`config.mk`:
```
export PLATFORM = asap7
export DESIGN_NAME = ncc_scan_ctrl
export DESIGN_NICKNAME = d
export VERILOG_FILES = /design/src/rtl/ncc_scan_ctrl.sv
export SDC_FILE = /design/constraint.sdc
export NUM_CORES = 1
export LEC_CHECK = 0
export BUFFER_PORTS_ARGS = -buffer_cell BUFx2_ASAP7_75t_R
export CORE_ASPECT_RATIO = 1.75
export CORE_MARGIN = 1.2
export CORE_UTILIZATION = 35
export CORNER = TC
export DETAILED_ROUTE_END_ITERATION = 6
export PLACE_DENSITY_LB_ADDON = 0.15
export SYNTH_ARGS = -nofsm -noshare
export SYNTH_HDL_FRONTEND = slang
export SYNTH_SLANG_ARGS = --single-unit
```
`constraint.sdc`:
```
# times in ps, capacitances in fF
create_clock -name clk -period 300 [get_ports clk]
set_input_delay 30 -clock clk [delete_from_list [all_inputs] [get_ports clk]]
set_output_delay 30 -clock clk [all_outputs]
set_load 2 [all_outputs]
```
`src/rtl/ncc_scan_ctrl.sv`:
```
// rtl/ncc_scan_ctrl.sv - descriptor load / window prime / scan sequencer for the NCC PE grid
// Tags each match position with (x,y) and re-emits it PE_LAT cycles after its column accept.
module ncc_scan_ctrl #(
    parameter int DESC_DIM     = 16,
    parameter int PIX_PER_WORD = 4,
    parameter int WIN_W        = 640,
    parameter int WIN_H        = 640,
    parameter int PE_LAT       = 16,
    localparam int NGRP        = DESC_DIM / PIX_PER_WORD,
    localparam int ROW_W       = (DESC_DIM > 1) ? $clog2(DESC_DIM) : 1,
    localparam int GRP_W       = (NGRP > 1) ? $clog2(NGRP) : 1,
    localparam int SX_W        = (WIN_W > 1) ? $clog2(WIN_W) : 1,
    localparam int SY_W        = (WIN_H > 1) ? $clog2(WIN_H) : 1
) (
    input  logic             clk,
    input  logic             rst_n,
    input  logic             start,
    input  logic             abort,
    input  logic             desc_valid,
    output logic             desc_ready,
    output logic [ROW_W-1:0] desc_row,
    output logic [GRP_W-1:0] desc_grp,
    output logic             desc_load_en,
    input  logic             win_valid,
    output logic             win_ready,
    output logic             pe_shift_en,
    output logic             score_valid,
    output logic [SX_W-1:0]  score_x,
    output logic [SY_W-1:0]  score_y,
    output logic             busy,
    output logic             done
);

    localparam int XMAX = WIN_W - DESC_DIM;
    localparam int YMAX = WIN_H - DESC_DIM;
    localparam int XC_W = (XMAX > 0) ? $clog2(XMAX + 1) : 1;
    localparam int YC_W = (YMAX > 0) ? $clog2(YMAX + 1) : 1;

    typedef enum logic [2:0] {
        S_IDLE,
        S_DESC_LOAD,
        S_WIN_FILL,
        S_SCAN,
        S_DRAIN,
        S_DONE
    } state_t;

    state_t            r_state;
    state_t            w_state_nxt;
    logic [ROW_W-1:0]  r_row;
    logic [GRP_W-1:0]  r_grp;
    logic [ROW_W-1:0]  r_fill;
    logic [XC_W-1:0]   r_x;
    logic [YC_W-1:0]   r_y;

    logic [PE_LAT-1:0] r_pv;
    logic [SX_W-1:0]   r_px [PE_LAT];
    logic [SY_W-1:0]   r_py [PE_LAT];
    logic [PE_LAT-1:0] w_pv_head;

    logic              w_desc_last;
    logic              w_fill_last;
    logic              w_scan_row_end;
    logic              w_y_last;
    logic              w_pipe_busy;
    logic              w_push;
    logic [SX_W-1:0]   w_push_x;
    logic [SY_W-1:0]   w_push_y;

    assign w_desc_last    = (r_row == ROW_W'(DESC_DIM - 1)) && (r_grp == GRP_W'(NGRP - 1));
    assign w_fill_last    = (r_fill == ROW_W'(DESC_DIM - 1));
    assign w_scan_row_end = (r_x == XC_W'(XMAX - 1));
    assign w_y_last       = (r_y == YC_W'(YMAX));

    // The oldest stage is leaving this cycle, so only younger stages keep DRAIN waiting.
    assign w_pv_head   = r_pv << 1;
    assign w_pipe_busy = |w_pv_head;

    assign desc_load_en = desc_valid & desc_ready;
    assign pe_shift_en  = win_valid & win_ready;
    assign desc_row     = (r_state == S_DESC_LOAD) ? r_row : '0;
    assign desc_grp     = (r_state == S_DESC_LOAD) ? r_grp : '0;

    assign score_valid = r_pv[PE_LAT-1];
    assign score_x     = r_px[PE_LAT-1];
    assign score_y     = r_py[PE_LAT-1];

    always_ff @(posedge clk or negedge rst_n) begin
        if (!rst_n) begin
            r_state <= S_IDLE;
        end else begin
            r_state <= w_state_nxt;
        end
    end

    always_comb begin
        w_state_nxt = r_state;
        desc_ready  = 1'b0;
        win_ready   = 1'b0;
        done        = 1'b0;
        busy        = (r_state != S_IDLE);
        w_push      = 1'b0;
        w_push_x    = '0;
        w_push_y    = SY_W'(r_y);
        case (r_state)
            S_IDLE: begin
                if (start) w_state_nxt = S_DESC_LOAD;
            end
            S_DESC_LOAD: begin
                desc_ready = 1'b1;
                if (desc_valid && w_desc_last) w_state_nxt = S_WIN_FILL;
            end
            S_WIN_FILL: begin
                win_ready = 1'b1;
                if (win_valid && w_fill_last) begin
                    w_push = 1'b1;
                    if (XMAX != 0)    w_state_nxt = S_SCAN;
                    else if (w_y_last) w_state_nxt = S_DRAIN;
                end
            end
            S_SCAN: begin
                win_ready = 1'b1;
                if (win_valid) begin
                    w_push   = 1'b1;
                    w_push_x = SX_W'(r_x) + SX_W'(1);
                    if (w_scan_row_end) w_state_nxt = w_y_last ? S_DRAIN : S_WIN_FILL;
                end
            end
            S_DRAIN: begin
                if (!w_pipe_busy) w_state_nxt = S_DONE;
            end
            S_DONE: begin
                done        = 1'b1;
                w_state_nxt = S_IDLE;
            end
            default: w_state_nxt = S_IDLE;
        endcase
        if (abort) begin
            w_state_nxt = S_IDLE;
            w_push      = 1'b0;
        end
    end

    always_ff @(posedge clk or negedge rst_n) begin
        if (!rst_n) begin
            r_row  <= '0;
            r_grp  <= '0;
            r_fill <= '0;
            r_x    <= '0;
            r_y    <= '0;
        end else if (abort || (r_state == S_IDLE && start)) begin
            r_row  <= '0;
            r_grp  <= '0;
            r_fill <= '0;
            r_x    <= '0;
            r_y    <= '0;
        end else begin
            case (r_state)
                S_DESC_LOAD: begin
                    if (desc_valid && !w_desc_last) begin
                        if (r_grp == GRP_W'(NGRP - 1)) begin
                            r_grp <= '0;
                            r_row <= r_row + ROW_W'(1);
                        end else begin
                            r_grp <= r_grp + GRP_W'(1);
                        end
                    end
                end
                S_WIN_FILL: begin
                    if (win_valid) begin
                        if (!w_fill_last) begin
                            r_fill <= r_fill + ROW_W'(1);
                        end else begin
                            r_fill <= '0;
                            if (XMAX == 0 && !w_y_last) r_y <= r_y + YC_W'(1);
                        end
                    end
                end
                S_SCAN: begin
                    if (win_valid) begin
                        if (!w_scan_row_end) begin
                            r_x <= r_x + XC_W'(1);
                        end else if (!w_y_last) begin
                            r_x    <= '0;
                            r_fill <= '0;
                            r_y    <= r_y + YC_W'(1);
                        end
                    end
                end
                default: ;
            endcase
        end
    end

    always_ff @(posedge clk or negedge rst_n) begin
        if (!rst_n) begin
            r_pv <= '0;
            for (int i = 0; i < PE_LAT; i++) begin
                r_px[i] <= '0;
                r_py[i] <= '0;
            end
        end else begin
            r_pv    <= abort ? '0 : ((r_pv << 1) | PE_LAT'(w_push));
            r_px[0] <= w_push_x;
            r_py[0] <= w_push_y;
            for (int i = 1; i < PE_LAT; i++) begin
                r_px[i] <= r_px[i-1];
                r_py[i] <= r_py[i-1];
            end
        end
    end

endmodule

```
# Word level (Yosys, flattened, before mapping)
# Index checks and enable logic that the tools add are counted.
[op_classes]
n_mux = 46
eq_ne = 22
n_addsub = 5
reduce_logical = 24
bitwise_logic = 3
[ops]
columns = ["op", "count"]
rows = [
  ["$mux 10", 12],
  ["$mux 4", 11],
  ["$ne 3x3->1 const B", 9],
  ["$mux 3", 8],
  ["$add 10x1->10 const B", 2],
  ["$eq 10x10->1 const B", 2],
  ["$mux 16", 1],
  ["$or 16x1->16", 1],
  ["$pmux 3 s5", 1],
  ["$reduce_or 15->1", 1],
  ["$reduce_bool 2->1", 6],
  ["$mux 2", 5],
  ["$add 4x1->4 const B", 2],
  ["$eq 4x4->1 const B", 2],
  ["$pmux 4 s2", 1],
  ["$eq 3x2->1 const B", 2],
  ["$eq 3x3->1 const B", 2],
  ["$mux 1", 6],
  ["$ne 3x2->1 const B", 2],
  ["$reduce_and 3->1", 2],
  ["$reduce_and 6->1", 1],
  ["$reduce_bool 3->1", 2],
  ["$logic_and 1x1->1", 5],
  ["$reduce_and 5->1", 1],
  ["other kinds (12)", 13],
]
[word_totals]
reg_bits = 369
wordCells = 139
output_inout_bits = 33

# Longest topological paths before layout
# Gate-level depths: netlist of run 1.
[logic_depth]
depth_word = 7
depth_mapped = 9

# Worst setup path after synthesis of run 1
# No wires, ideal clock.
[synth_path]
kind = "reg-to-reg"
from = "register r_y[5]"
to = "register r_y[6]"
t_required_ps = 279.1
arrival_time_ps = 283.4
slack_ps = -4.3
path_stages_with_launch = 8
path_cell_list = "DFFASRHQNx1 > OR2x2 > OR5x1 > NOR2x1 > OA21x2 > BUFx2 > OR3x1 > AND3x1"
[synth_via]
elab_chain_len = 6
[synth_lines]
columns = ["item", "line", "source"]
rows = [
  ["from (decl)", "54", "logic [YC_W-1:0] r_y;"],
  ["from (signal assigned)", "175", "if (XMAX == 0 && !w_y_last) r_y <= r_y + YC_W'(1);"],
  ["from (signal assigned)", "186", "r_y <= r_y + YC_W'(1);"],
  ["$add 10x1->10", "186", ""],
  ["$mux 10", "183", "end else if (!w_y_last) begin"],
  ["$mux 10", "181", "if (!w_scan_row_end) begin"],
  ["$mux 10", "180", "if (win_valid) begin"],
  ["$mux 10", "158", "case (r_state)"],
  ["$mux 10", "151", "end else if (abort || (r_state == S_IDLE && start)) begin"],
]
# Several ways; a longest one is shown, not always the timed one. The select of a mux whose other input is x is not followed.
# A chain may end at the register's enable or synchronous reset.

# Final worst setup path of run 1
[layout_path]
from = "register r_state[1]"
to = "output desc_grp[1]"
[layout_via]
elab_chain_len = 2
[layout_lines]
columns = ["item", "line", "source"]
rows = [
  ["from (decl)", "48", "state_t r_state;"],
  ["from (signal assigned)", "92", "r_state <= w_state_nxt;"],
  ["$eq 3x1->1", "82", "assign desc_grp = (r_state == S_DESC_LOAD) ? r_grp : '0;"],
  ["$mux 2", "82", ""],
  ["to (decl)", "22", "output logic [GRP_W-1:0] desc_grp,"],
]
# No other way between the ends.

==> metrics.txt, run 1 <==
status=complete, but fails checks; failing checks=negative setup slack; routed via count divided by cell count=just over 5; library cell with the highest instance count after synthesis=DFFASRHQNx1_ASAP7_75t_R; number of rows created at floorplan=around 110; gate count of the mapped netlist=952; cell-internal power=roughly 0.0015 W; max-slew headroom at the worst pin=56.16%; n_diodes=0; leading post-synthesis cells by instance count=DFFASRHQNx1_ASAP7_75t_R, INVx1_ASAP7_75t_R, BUFx2_ASAP7_75t_R, NOR2x1_ASAP7_75t_R, NAND2x1_ASAP7_75t_R; CTS root buf=BUFx8_ASAP7_75t_R; sequential cell area fraction in the yosys report=79.08%; sequential cell fraction of total power=43.3%; pin count of the biggest net entering global routing=74; share of async-settable or async-resettable flops after synthesis=100.0%; Clock Power Share=42.9%; distinct cell type count after synthesis=31; top cells by area, synth=DFFASRHQNx1_ASAP7_75t_R, INVx1_ASAP7_75t_R, NOR2x1_ASAP7_75t_R; worst-path maximum fanout=5; total non-filler cell area in the finished layout=213.6 sq um; fraction of synthesized cell area taken by the top area cell type=79.08%; NetSw=0.0006913 W; final standard cell utilization of the core=42.94%; final routed DRC violation total=0; DIE AREA=around 620 sq um; clock-pin slew reported for the worst setup and hold paths after clock tree synthesis=approximately 21 ps; RSZ-0062 raised after global routing=true; total core area=497.4 sq um; HPWL Detailed=1418 microns; final critical-path share of the clock period=100.8%; worst hold slack after final layout=3.651 ps; buffers added on ports=38; post-layout minimum cycle time=302.5 ps; DRC marker count from the first detailed-route iteration=318; slowest library cell on the worst path=DFFASRHQNx1_ASAP7_75t_R; transition time of the tightest slew-check pin=140.3 ps; number of I/O pins=39; Total Nets Final=1416; count of state elements after synthesis=369; Mapped Area=176.9 sq um; clock latency on the worst-skew pair=approximately 90 ps; global route total overflow=0; final setup violation count=5; wire length per cell after detailed routing=1.311 microns; Most used DFF post-synth=DFFASRHQNx1_ASAP7_75t_R; number of levels the H-tree was split into=1; final count of hold timing violations=0; combinational share of power=13.8%; buffers from clock root to sink, at most=3; TritonCTS clock tree=built; starting density of the core=35.56%; fillcell total=2437; clock buffer count from CTS=18; Clock Skew=8.968 ps; antenna violation net count after detailed routing=0; critical path data required time=270 ps; cell taking the most area after synthesis=DFFASRHQNx1_ASAP7_75t_R; M4 WL=about 96 microns; peak clock frequency supported by timing=between 3000 and 4000 MHz; average footprint of a synthesized cell=roughly 0.19 sq um; horizontal die dimension=slightly below 20 microns; number of warning messages in the yosys log=1; gp weighted congestion=roughly 0.5; vias in the first global route=8409; sort of element at the start of the critical path=register; wire length on M2=724 microns; max-cap viol count=0; Critical Path, Cell by Cell=BUFx3 -> INVx3 -> OR3x1 -> BUFx3 -> NOR2x1 -> BUFx3; area of placed instances=204.2 sq um; Hold Crit Class=input pin to async pin; area growth from synthesis to layout=20.75%; number of vias after detailed routing=between 8000 and 9000; CP endpoint kind=output port; number of max-slew violations in the final report=0; height of the chip=32.14 microns; Tot GR Track Use=4.411%; Max stage delay on crit path=slightly above 60 ps; power per standard cell area=around 10000 mW/mm^2; Worst EP arrival=273 ps; Final Routed Wirelength=around 2200 microns; M3 wire length=about 1300 microns; cell with the most instances on the worst path=BUFx3_ASAP7_75t_R; Leakage=114.7 nW; slack of the critical path=-2.510 ps; Sinks on Clock Net=369; first-pass GRT wire length=3801 microns; ratio of cells with drive above 1 in the final layout=12.94%; VDD IR max=4.760 mV; Switching Share=31.18%; classification of the worst setup path=register to output port; DRT Pass-1 Iters=3; kind of cell adding the most delay to the critical path=buffers and inverters; critical path buffer and inverter count=4
worst min-delay path, delay by kind of cell:
kind	cells	cell delay, ps
buf+inv	4	92
layer usage:
| layer | global-route usage (%) | part of all wire [%] | vias up |
|---|---|---|---|
| M3 | 10.69 | 59 | 190 |
| M2 | 8.412 | 34 | 4966 |
| M7 | 0 | 0 | - |
| M4 | 0.8557 | 4.5 | 37 |
| M1 | - | - | 3189 |
| M6 | 0 | 0 | 0 |
| M5 | 1.276 | 3.1 | 0 |
placed cells by master (no fill, tap or decap), types with 7 or more instances in the layout:
cell / synthesis / final
AO32x1_ASAP7_75t_R: 9 / 9
AO21x1_ASAP7_75t_R: 15 / 15
OAI21x1_ASAP7_75t_R: 7 / 7
TIEHIx1_ASAP7_75t_R: 1 / 369
BUFx8_ASAP7_75t_R: 0 / 7
DFFASRHQNx1_ASAP7_75t_R: 369 / 369
BUFx6f_ASAP7_75t_R: 1 / 8
AND3x1_ASAP7_75t_R: 19 / 16
OR2x2_ASAP7_75t_R: 8 / 8
OA21x2_ASAP7_75t_R: 13 / 13
OR3x1_ASAP7_75t_R: 19 / 19
AND2x2_ASAP7_75t_R: 15 / 15
INVx1_ASAP7_75t_R: 357 / 355
BUFx2_ASAP7_75t_R: 31 / 38
BUFx3_ASAP7_75t_R: 0 / 54
BUFx16f_ASAP7_75t_R: 0 / 15
NAND2x1_ASAP7_75t_R: 20 / 20
NOR2x1_ASAP7_75t_R: 30 / 29
final timing paths:
check                                            start  slack (ps)  cells past startpoint                    to
min in group clk                                 start          11                      5  r_row[3]$_DFFE_PN0P_
worst max-delay path            r_state[1]$_DFFE_PN0P_          -3                      6           desc_grp[1]
worst min register to register      r_py[32]$_DFF_PN0_          37                      1    r_py[22]$_DFF_PN0_
max in group asynchronous                        rst_n         238                      4    r_py[52]$_DFF_PN0_
worst max register to register  r_state[0]$_DFFE_PN0P_           4                      8    r_y[5]$_DFFE_PN0P_
worst min-delay path                             rst_n           4                      4    r_px[91]$_DFF_PN0_
repair_timing:
| action | CTS | global route |
|---|---|---|
| hold buffers | 8 | 0 |
| pin swaps | 3 | 3 |
| setup buffers | 9 | 2 |
| setup endpoints to repair | 9 | 9 |
| hold endpoints to repair | 84 | 0 |
cells by family (layout without fill, tap and decap cells):
| kind of cell | after synthesis | count (layout) | synth area share, % |
|---|---|---|---|
| xor gates and xnor gates | 3 | 3 | 0.2803 |
| other | 1 | 369 | 0.02473 |
| AOI/OAI and AO/OA | 58 | 58 | 3.610 |
| and+or+nand+nor | 132 | 132 | 6.817 |
| DFF | 369 | 369 | 79.08 |
| buffers and inverters | 389 | 491 | 10.19 |
flip-flops by register name, summed over array words and instances (netlist names):
register	flops
r_px	150
r_py	150
r_pv	16
r_x	10
r_y	10
score_x	10
score_y	10
r_fill	4
r_row	4
r_state	3
r_grp	2
cell type report:
type | instances | area, sq um | area share [%]
sequential | 369 | 139.9 | 65.49
multi-input combinational | 193 | 19.04 | 8.915
tie | 369 | 16.14 | 7.557
inverter | 357 | 15.66 | 7.332
timing repair buffer | 102 | 9.010 | 4.219
clock buffer | 24 | 6.503 | 3.045
tap | 218 | 6.357 | 2.976
clock inverter | 8 | 0.9914 | 0.4642
power by group through the flow:
stage	logic, W	clock network [W]	registers [W]
6_report	0.000306	0.000950	0.000960
3_3_place_gp	0.000270	0	0.000985
2_1_floorplan	0.000186	0	0.000988
3_5_place_dp	0.000272	0	0.000986
5_1_grt	0.000327	0.00101	0.000962
4_1_cts	0.000299	0.000976	0.000962
metrics by stage:
step	power, W	setup WS [ps]	TNS (ps)	instances
after global routing	0.002303	-12.58	-61.84	1640
final	0.002217	-2.510	-10.19	1640
after global placement	0.001255	17.09	0	1590
after detailed placement	0.001258	14.81	0	1590
after floorplan	0.001175	1.771	0	1320
after CTS	0.002237	-9.233	-46.32	1639
No activity file was read; power rests on OpenSTA's default activity.
==> run 2: changes to the inputs <==
CORE_UTILIZATION = 55   (was 35)
clock period = 270 ps   (was 300 ps; I/O delays follow)
==> run 2 against run 1 <==
Effect of this change:
- the flow still finishes with violations (negative setup slack)
- die area is 33% lower
- critical path depth unchanged
- critical path type unchanged
- total power rose by 15%
- highest routed layer unchanged
- sequential share of layout area decreased by 1.4 points
- wire length grew 5.5%
- worst setup slack got worse by 33 ps
- register-to-register slack worse by 35 ps
==> metrics.txt, run 2 (synthesis gave the netlist of run 1 again) <==
classification of the worst setup path=register to output port; ratio of cells with drive above 1 in the final layout=16.35% (+3.4 points); DIE AREA=416.8 sq um (-33%); number of max-slew violations in the final report=0 (unchanged); peak clock frequency supported by timing=3274 MHz; sort of element at the start of the critical path=register; critical path data required time=243 ps (-27 ps); Regs by FF count=r_px (150), r_py (150), r_pv (16); final critical-path share of the clock period=113.1%; post-placement worst setup slack=-7.684 ps (-22.50 ps); CTS root buf=BUFx8_ASAP7_75t_R; number of vias after detailed routing=8735 (+4.2%); buffers added on ports=38 (unchanged); pin count of the biggest net entering global routing=86 (+16%); buffers from clock root to sink, at most=3 (unchanged); total core area=317.1 sq um (-36%); area growth from synthesis to layout=23.40%; wire length per cell after detailed routing=1.387 microns (+5.8%); RSZ-0062 raised after global routing=true; HPWL Detailed=1498 microns (+5.7%); antenna violation net count after detailed routing=0 (unchanged); Total Nets Final=1456 (+2.8%); status=complete, but fails checks; transition time of the tightest slew-check pin=194.3 ps (+54.04 ps); final setup violation count=43 (+38); clock-pin slew reported for the worst setup and hold paths after clock tree synthesis=18 ps (-3 ps); horizontal die dimension=15.96 microns (-18%); Hold Crit Depth=5; Tot GR Track Use=6.851% (+2.4 points); power per standard cell area=11640 mW/mm^2 (+12%); worst-path maximum fanout=5 (unchanged); TritonCTS clock tree=built; commonest cells after routing, fill and taps aside=DFFASRHQNx1_ASAP7_75t_R, TIEHIx1_ASAP7_75t_R, INVx1_ASAP7_75t_R; final count of hold timing violations=0 (unchanged); Final Routed Wirelength=2269 microns (+5.5%); max-cap viol count=0 (unchanged); Clock Skew=8.771 ps (-0.1972 ps); number of levels the H-tree was split into=1 (unchanged); final routed DRC violation total=0 (unchanged); height of the chip=26.12 microns (-19%); DRC marker count from the first detailed-route iteration=320 (+0.63%); global route total overflow=0 (unchanged); DRT Pass-1 Iters=2 (-1); Hold Crit Class=input pin to register; first-pass GRT wire length=3860 microns (+1.6%); slack of the critical path=-35.39 ps (-32.88 ps); number of rows created at floorplan=87 (-20%); n_diodes=0 (unchanged); path depth of the worst reg2reg path=9 (+1); VDD IR max=6.649 mV (+40%); clock buffer count from CTS=18 (unchanged); Leakage=125.3 nW (+9.3%); gp weighted congestion=0.5186 (+2.6%); Sinks on Clock Net=369 (unchanged); CP endpoint kind=output port; vias in the first global route=8628 (+2.6%); starting density of the core=55.78% (+20 points); number of I/O pins=39 (unchanged); clock latency on the worst-skew pair=88 ps (about the same); PnR Total Power=0.002540 W (+15%); routed via count divided by cell count=5.339 (+4.5%); max-slew headroom at the worst pin=39.27% (-17 points); Worst EP arrival=278 ps (+6 ps); failing checks=negative setup slack; post-layout minimum cycle time=around 310 ps
## run 2: changes by cell type in the layout (fill, tap and decap cells not counted), moves of 3 or more
cell                 before  now
INVx1_ASAP7_75t_R       355  351
AND3x2_ASAP7_75t_R        3    0
AND2x4_ASAP7_75t_R        1    6
INVx3_ASAP7_75t_R         4    7
INVx2_ASAP7_75t_R         1    4
BUFx2_ASAP7_75t_R        38   33
BUFx6f_ASAP7_75t_R        8   23
AND3x4_ASAP7_75t_R        0    3
BUFx3_ASAP7_75t_R        54   85
NAND2x1_ASAP7_75t_R      20   16
NAND2x2_ASAP7_75t_R       0    4
AND2x2_ASAP7_75t_R       15   10
## run 2: per-stage QoR
| stage | cell area [sq um] | hold slack [ps] | std cells | utilization, % | setup TNS (ps) |
|---|---|---|---|---|---|
| CTS | 215.2 | 0.09644 | 1616 | 67.87 | -376.9 |
| global placement | 204.6 | 41.38 | 1563 | 64.52 | -17.47 |
| floorplan | 193.3 | 5.837 | 1320 | - | -181.9 |
| finish | 218.3 | 7.951 | 1636 | 68.83 | -872.9 |
| detailed placement | 204.6 | 39.94 | 1563 | 64.52 | -61.77 |
| global route | 218.3 | 5.616 | 1636 | 68.83 | -1261 |
## run 2: worst max-delay path, stage by stage (launching register included)
cell and delay [ps]:
DFFASRHQNx1_ASAP7_75t_R 62, BUFx3_ASAP7_75t_R 26, INVx3_ASAP7_75t_R 7, OR3x1_ASAP7_75t_R 32
BUFx3_ASAP7_75t_R 28, NOR2x1_ASAP7_75t_R 13, BUFx3_ASAP7_75t_R 20
## run 2: repair_timing
action,in CTS,in global routing
hold buffers,5,1
gates resized for setup,36,27
endpoints found under the hold margin,117,9
pin swaps,21,23
gates cloned,1,3
setup buffers,16,18
endpoints found under the setup margin,34,42
## run 2: metal layers
layer / vias up / routed length (microns) / track usage (%)
M1: 3270 / - / -
M2: 5113 / 712 / 13.63
M3: 313 / 1369 / 16.71
M4: 39 / 139 / 1.172
M5: 0 / 47 / 1.569
M6: 0 / 0 / 0
M7: - / 0 / 0
## run 2: path summary, 6_finish.rpt
check	slack [ps]	end	startpoint
setup / recovery	-35	desc_row[0]	r_state[1]$_DFFE_PN0P_
hold / removal	8	r_row[3]$_DFFE_PN0P_	start
max in group asynchronous	171	r_px[88]$_DFF_PN0_	rst_n
setup reg to reg	-31	r_y[6]$_DFFE_PN0P_	r_state[0]$_DFFE_PN0P_
hold reg to reg	37	r_px[137]$_DFF_PN0_	r_px[147]$_DFF_PN0_
min in group asynchronous	16	r_py[56]$_DFF_PN0_	rst_n
## run 2: final cells by class
class	instances	area (sq um)
flip-flops and latches	369	139.9
fillers	1476	98.84
multi-input cells	194	20.65
tie cells	369	16.14
inverters	357	15.73
repair buffers	141	13.43
clock buffers	24	6.386
well taps	174	5.074
clock inverters	8	0.9914
## run 2: where the power goes
group | total, W | switching [W] | internal, W
clock | 0.00104 | 0.000524 | 0.000513
combinational | 0.000434 | 0.000238 | 0.000197
sequential | 0.00107 | 0.0000275 | 0.00104
total | 0.00254 | 0.000789 | 0.00175
==> run 3: changes to the inputs <==
RECOVER_POWER = 25   (was unset)
==> run 3 against run 2 <==
Effect of this change:
- the run ends with max-slew violations, negative setup slack unresolved
- sequential power about the same
- final area down 0.25%
- die area unchanged
- count of clock-buffer cells in the layout unchanged
- via count down 0.18%
- sequential share of layout area up 0.16 points
- flip-flop and latch count unchanged
- worst setup slack better by 0.20 ps
- non-clock buffer count unchanged
- clock power about the same
- global-route usage unchanged
- largest cell class unchanged
==> metrics.txt, run 3 (synthesis gave the netlist of run 1 again) <==
R2R setup slack=-31 ps (about the same); Clock Skew=8.771 ps (-0.0003700 ps); final critical-path share of the clock period=113.0% (about the same); total core area=317.1 sq um (unchanged); max-cap viol count=0 (unchanged); placed cell count=1563 (unchanged); Worst Hold Launch=start; TritonCTS clock tree=built; fillcell total=1489 (+0.88%); DRT Pass-1 Iters=2 (unchanged); final setup violation count=44 (+2.3%); number of I/O pins=39 (unchanged); ratio of cells with drive above 1 in the final layout=16.35% (unchanged); n_diodes=0 (unchanged); wire length per cell after detailed routing=1.385 microns (-0.13%); classification of the worst setup path=register to output port; VDD IR max=6.908 mV (+3.9%); total non-filler cell area in the finished layout=217.7 sq um (-0.25%); peak clock frequency supported by timing=3277 MHz (about the same); height of the chip=26.12 microns (unchanged); number of levels the H-tree was split into=1 (unchanged); Clock Power Share=40.9% (about the same); Final Routed Wirelength=2266 microns (-0.13%); max-slew headroom at the worst pin=-16.53% (-56 points); path depth of the worst reg2reg path=9 (unchanged); Worst R2R End=r_y[6]$_DFFE_PN0P_; power per standard cell area=11650 mW/mm^2 (+0.12%); register cell area after layout=139.9 sq um (unchanged); DRC marker count from the first detailed-route iteration=320 (unchanged); Total Nets Final=1456 (unchanged); HPWL Detailed=1498 microns (unchanged); antenna violation net count after detailed routing=0 (unchanged); sequential cell fraction of total power=42.2% (about the same); routed via count divided by cell count=5.329 (-0.18%); area of placed instances=204.6 sq um (unchanged); first-pass GRT wire length=3860 microns (unchanged); transition time of the tightest slew-check pin=372.9 ps (+178.6 ps); buffers added on ports=38 (unchanged); critical path data required time=243 ps (about the same); sort of element at the start of the critical path=register; number of non-filler instances in the completed layout=1636 (unchanged); starting density of the core=55.78% (unchanged); final routed DRC violation total=0 (unchanged); area growth from synthesis to layout=23.09%; final standard cell utilization of the core=68.66% (-0.17 points); combinational share of power=17.0% (about the same); Regs by FF count=r_px (150), r_py (150), r_pv (16); post-placement worst setup slack=-7.684 ps (unchanged); vias in the first global route=8628 (unchanged); clock buffer count from CTS=18 (unchanged); endpoint with the worst hold slack=r_row[3]$_DFFE_PN0P_; Tot GR Track Use=6.851% (unchanged); buffers from clock root to sink, at most=3 (unchanged); horizontal die dimension=15.96 microns (unchanged); number of max-slew violations in the final report=86 (+86); gp weighted congestion=0.5186 (unchanged); Hold Crit Depth=5 (unchanged); cell-internal power=0.001749 W (-0.14%); worst hold slack after final layout=7.741 ps (-0.2108 ps); failing checks=max-slew violations, negative setup slack; Worst EP arrival=278 ps (about the same); number of vias after detailed routing=8719 (-0.18%); area of combinational cells with multiple inputs=20.65 sq um (unchanged); post-layout minimum cycle time=305.2 ps (-0.2022 ps); worst-path maximum fanout=5 (unchanged); Switching Share=31.08% (about the same); NetSw=0.0007884 W (-0.12%); Leakage=124.3 nW (-0.82%); status=complete, but fails checks; number of rows created at floorplan=87 (unchanged); global route total overflow=0 (unchanged); Hold Crit Class=input pin to register; final count of hold timing violations=0 (unchanged); RSZ-0062 raised after global routing=true; pin count of the biggest net entering global routing=86 (unchanged); clock latency on the worst-skew pair=88 ps (about the same); DIE AREA=416.8 sq um (unchanged); CTS root buf=BUFx8_ASAP7_75t_R; worst reg2reg path startpoint=r_state[0]$_DFFE_PN0P_; slack of the critical path=-35.19 ps (+0.2022 ps); CP endpoint kind=output port; commonest cells after routing, fill and taps aside=DFFASRHQNx1_ASAP7_75t_R, TIEHIx1_ASAP7_75t_R, INVx1_ASAP7_75t_R; clock-pin slew reported for the worst setup and hold paths after clock tree synthesis=18 ps (about the same); Sinks on Clock Net=369 (unchanged)
==> run 3: cell count changes in the layout (fill, tap and decap cells not counted) <==
| cell | before | now |
|---|---|---|
| BUFx3_ASAP7_75t_R | 85 | 83 |
| BUFx8_ASAP7_75t_R | 5 | 4 |
| BUFx10_ASAP7_75t_R | 3 | 2 |
| BUFx6f_ASAP7_75t_R | 23 | 19 |
| BUFx2_ASAP7_75t_R | 33 | 41 |
==> run 3: worst max-delay path by stage <==
stage	slack [ps]	endpoint	depth (start not counted)	start
2_1_floorplan	-25	r_x[9]$_DFFE_PN0P_	6	r_x[3]$_DFFE_PN0P_
3_3_place_gp	-6	r_state[2]$_DFFE_PN0P_	7	r_x[5]$_DFFE_PN0P_
3_5_place_dp	-8	r_y[5]$_DFFE_PN0P_	6	r_x[6]$_DFFE_PN0P_
4_1_cts	-34	desc_row[0]	6	r_state[1]$_DFFE_PN0P_
5_1_grt	-47	desc_row[1]	5	r_state[0]$_DFFE_PN0P_
6_report	-35	desc_row[0]	6	r_state[1]$_DFFE_PN0P_
==> run 3: power groups by stage <==
stage	clock network [W]	logic [W]	registers, W
6_report	0.00104	0.000431	0.00107
5_1_grt	0.00109	0.000455	0.00107
4_1_cts	0.00105	0.000368	0.00107
3_5_place_dp	0	0.000313	0.00110
3_3_place_gp	0	0.000308	0.00110
2_1_floorplan	0	0.000213	0.00110
==> run 3: critical path, cell delays in order, from the launching register on <==
cell and delay [ps]:
DFFASRHQNx1_ASAP7_75t_R 62, BUFx3_ASAP7_75t_R 26, INVx3_ASAP7_75t_R 7, OR3x1_ASAP7_75t_R 32
BUFx3_ASAP7_75t_R 28, NOR2x1_ASAP7_75t_R 13, BUFx3_ASAP7_75t_R 20
==> run 3: metrics by stage <==
step	setup TNS (ps)	total power [W]
CTS	-376.9	0.002492
floorplan	-181.9	0.001312
global route	-1261	0.002621
global placement	-17.47	0.001406
detailed placement	-61.77	0.001413
finish	-864.9	0.002537
==> run 3: metal layers <==
layer / global-route usage, % / wire length [microns] / vias to the layer above
M1: - / - / 3270
M2: 13.63 / 714 / 5107
M3: 16.71 / 1367 / 305
M4: 1.172 / 137 / 37
M5: 1.569 / 47 / 0
M6: 0 / 0 / 0
M7: 0 / 0 / -
==> run 3: timing repair <==
action,in CTS,in global routing
resized for setup,36,27
endpoints found under the setup margin,34,42
pin swaps,21,23
gates cloned,1,3
setup buffers,16,18
endpoints found under the hold margin,117,9
hold buffers,5,1
==> run 3: layout make-up <==
class | count | share of cell area [%]
Clock inverter | 8 | 0.4554
Sequential cell | 369 | 64.25
Inverter | 357 | 7.226
Tie cell | 369 | 7.413
Tap cell | 174 | 2.330
Multi-Input combinational cell | 194 | 9.482
Timing Repair Buffer | 141 | 5.913
Clock buffer | 24 | 2.933
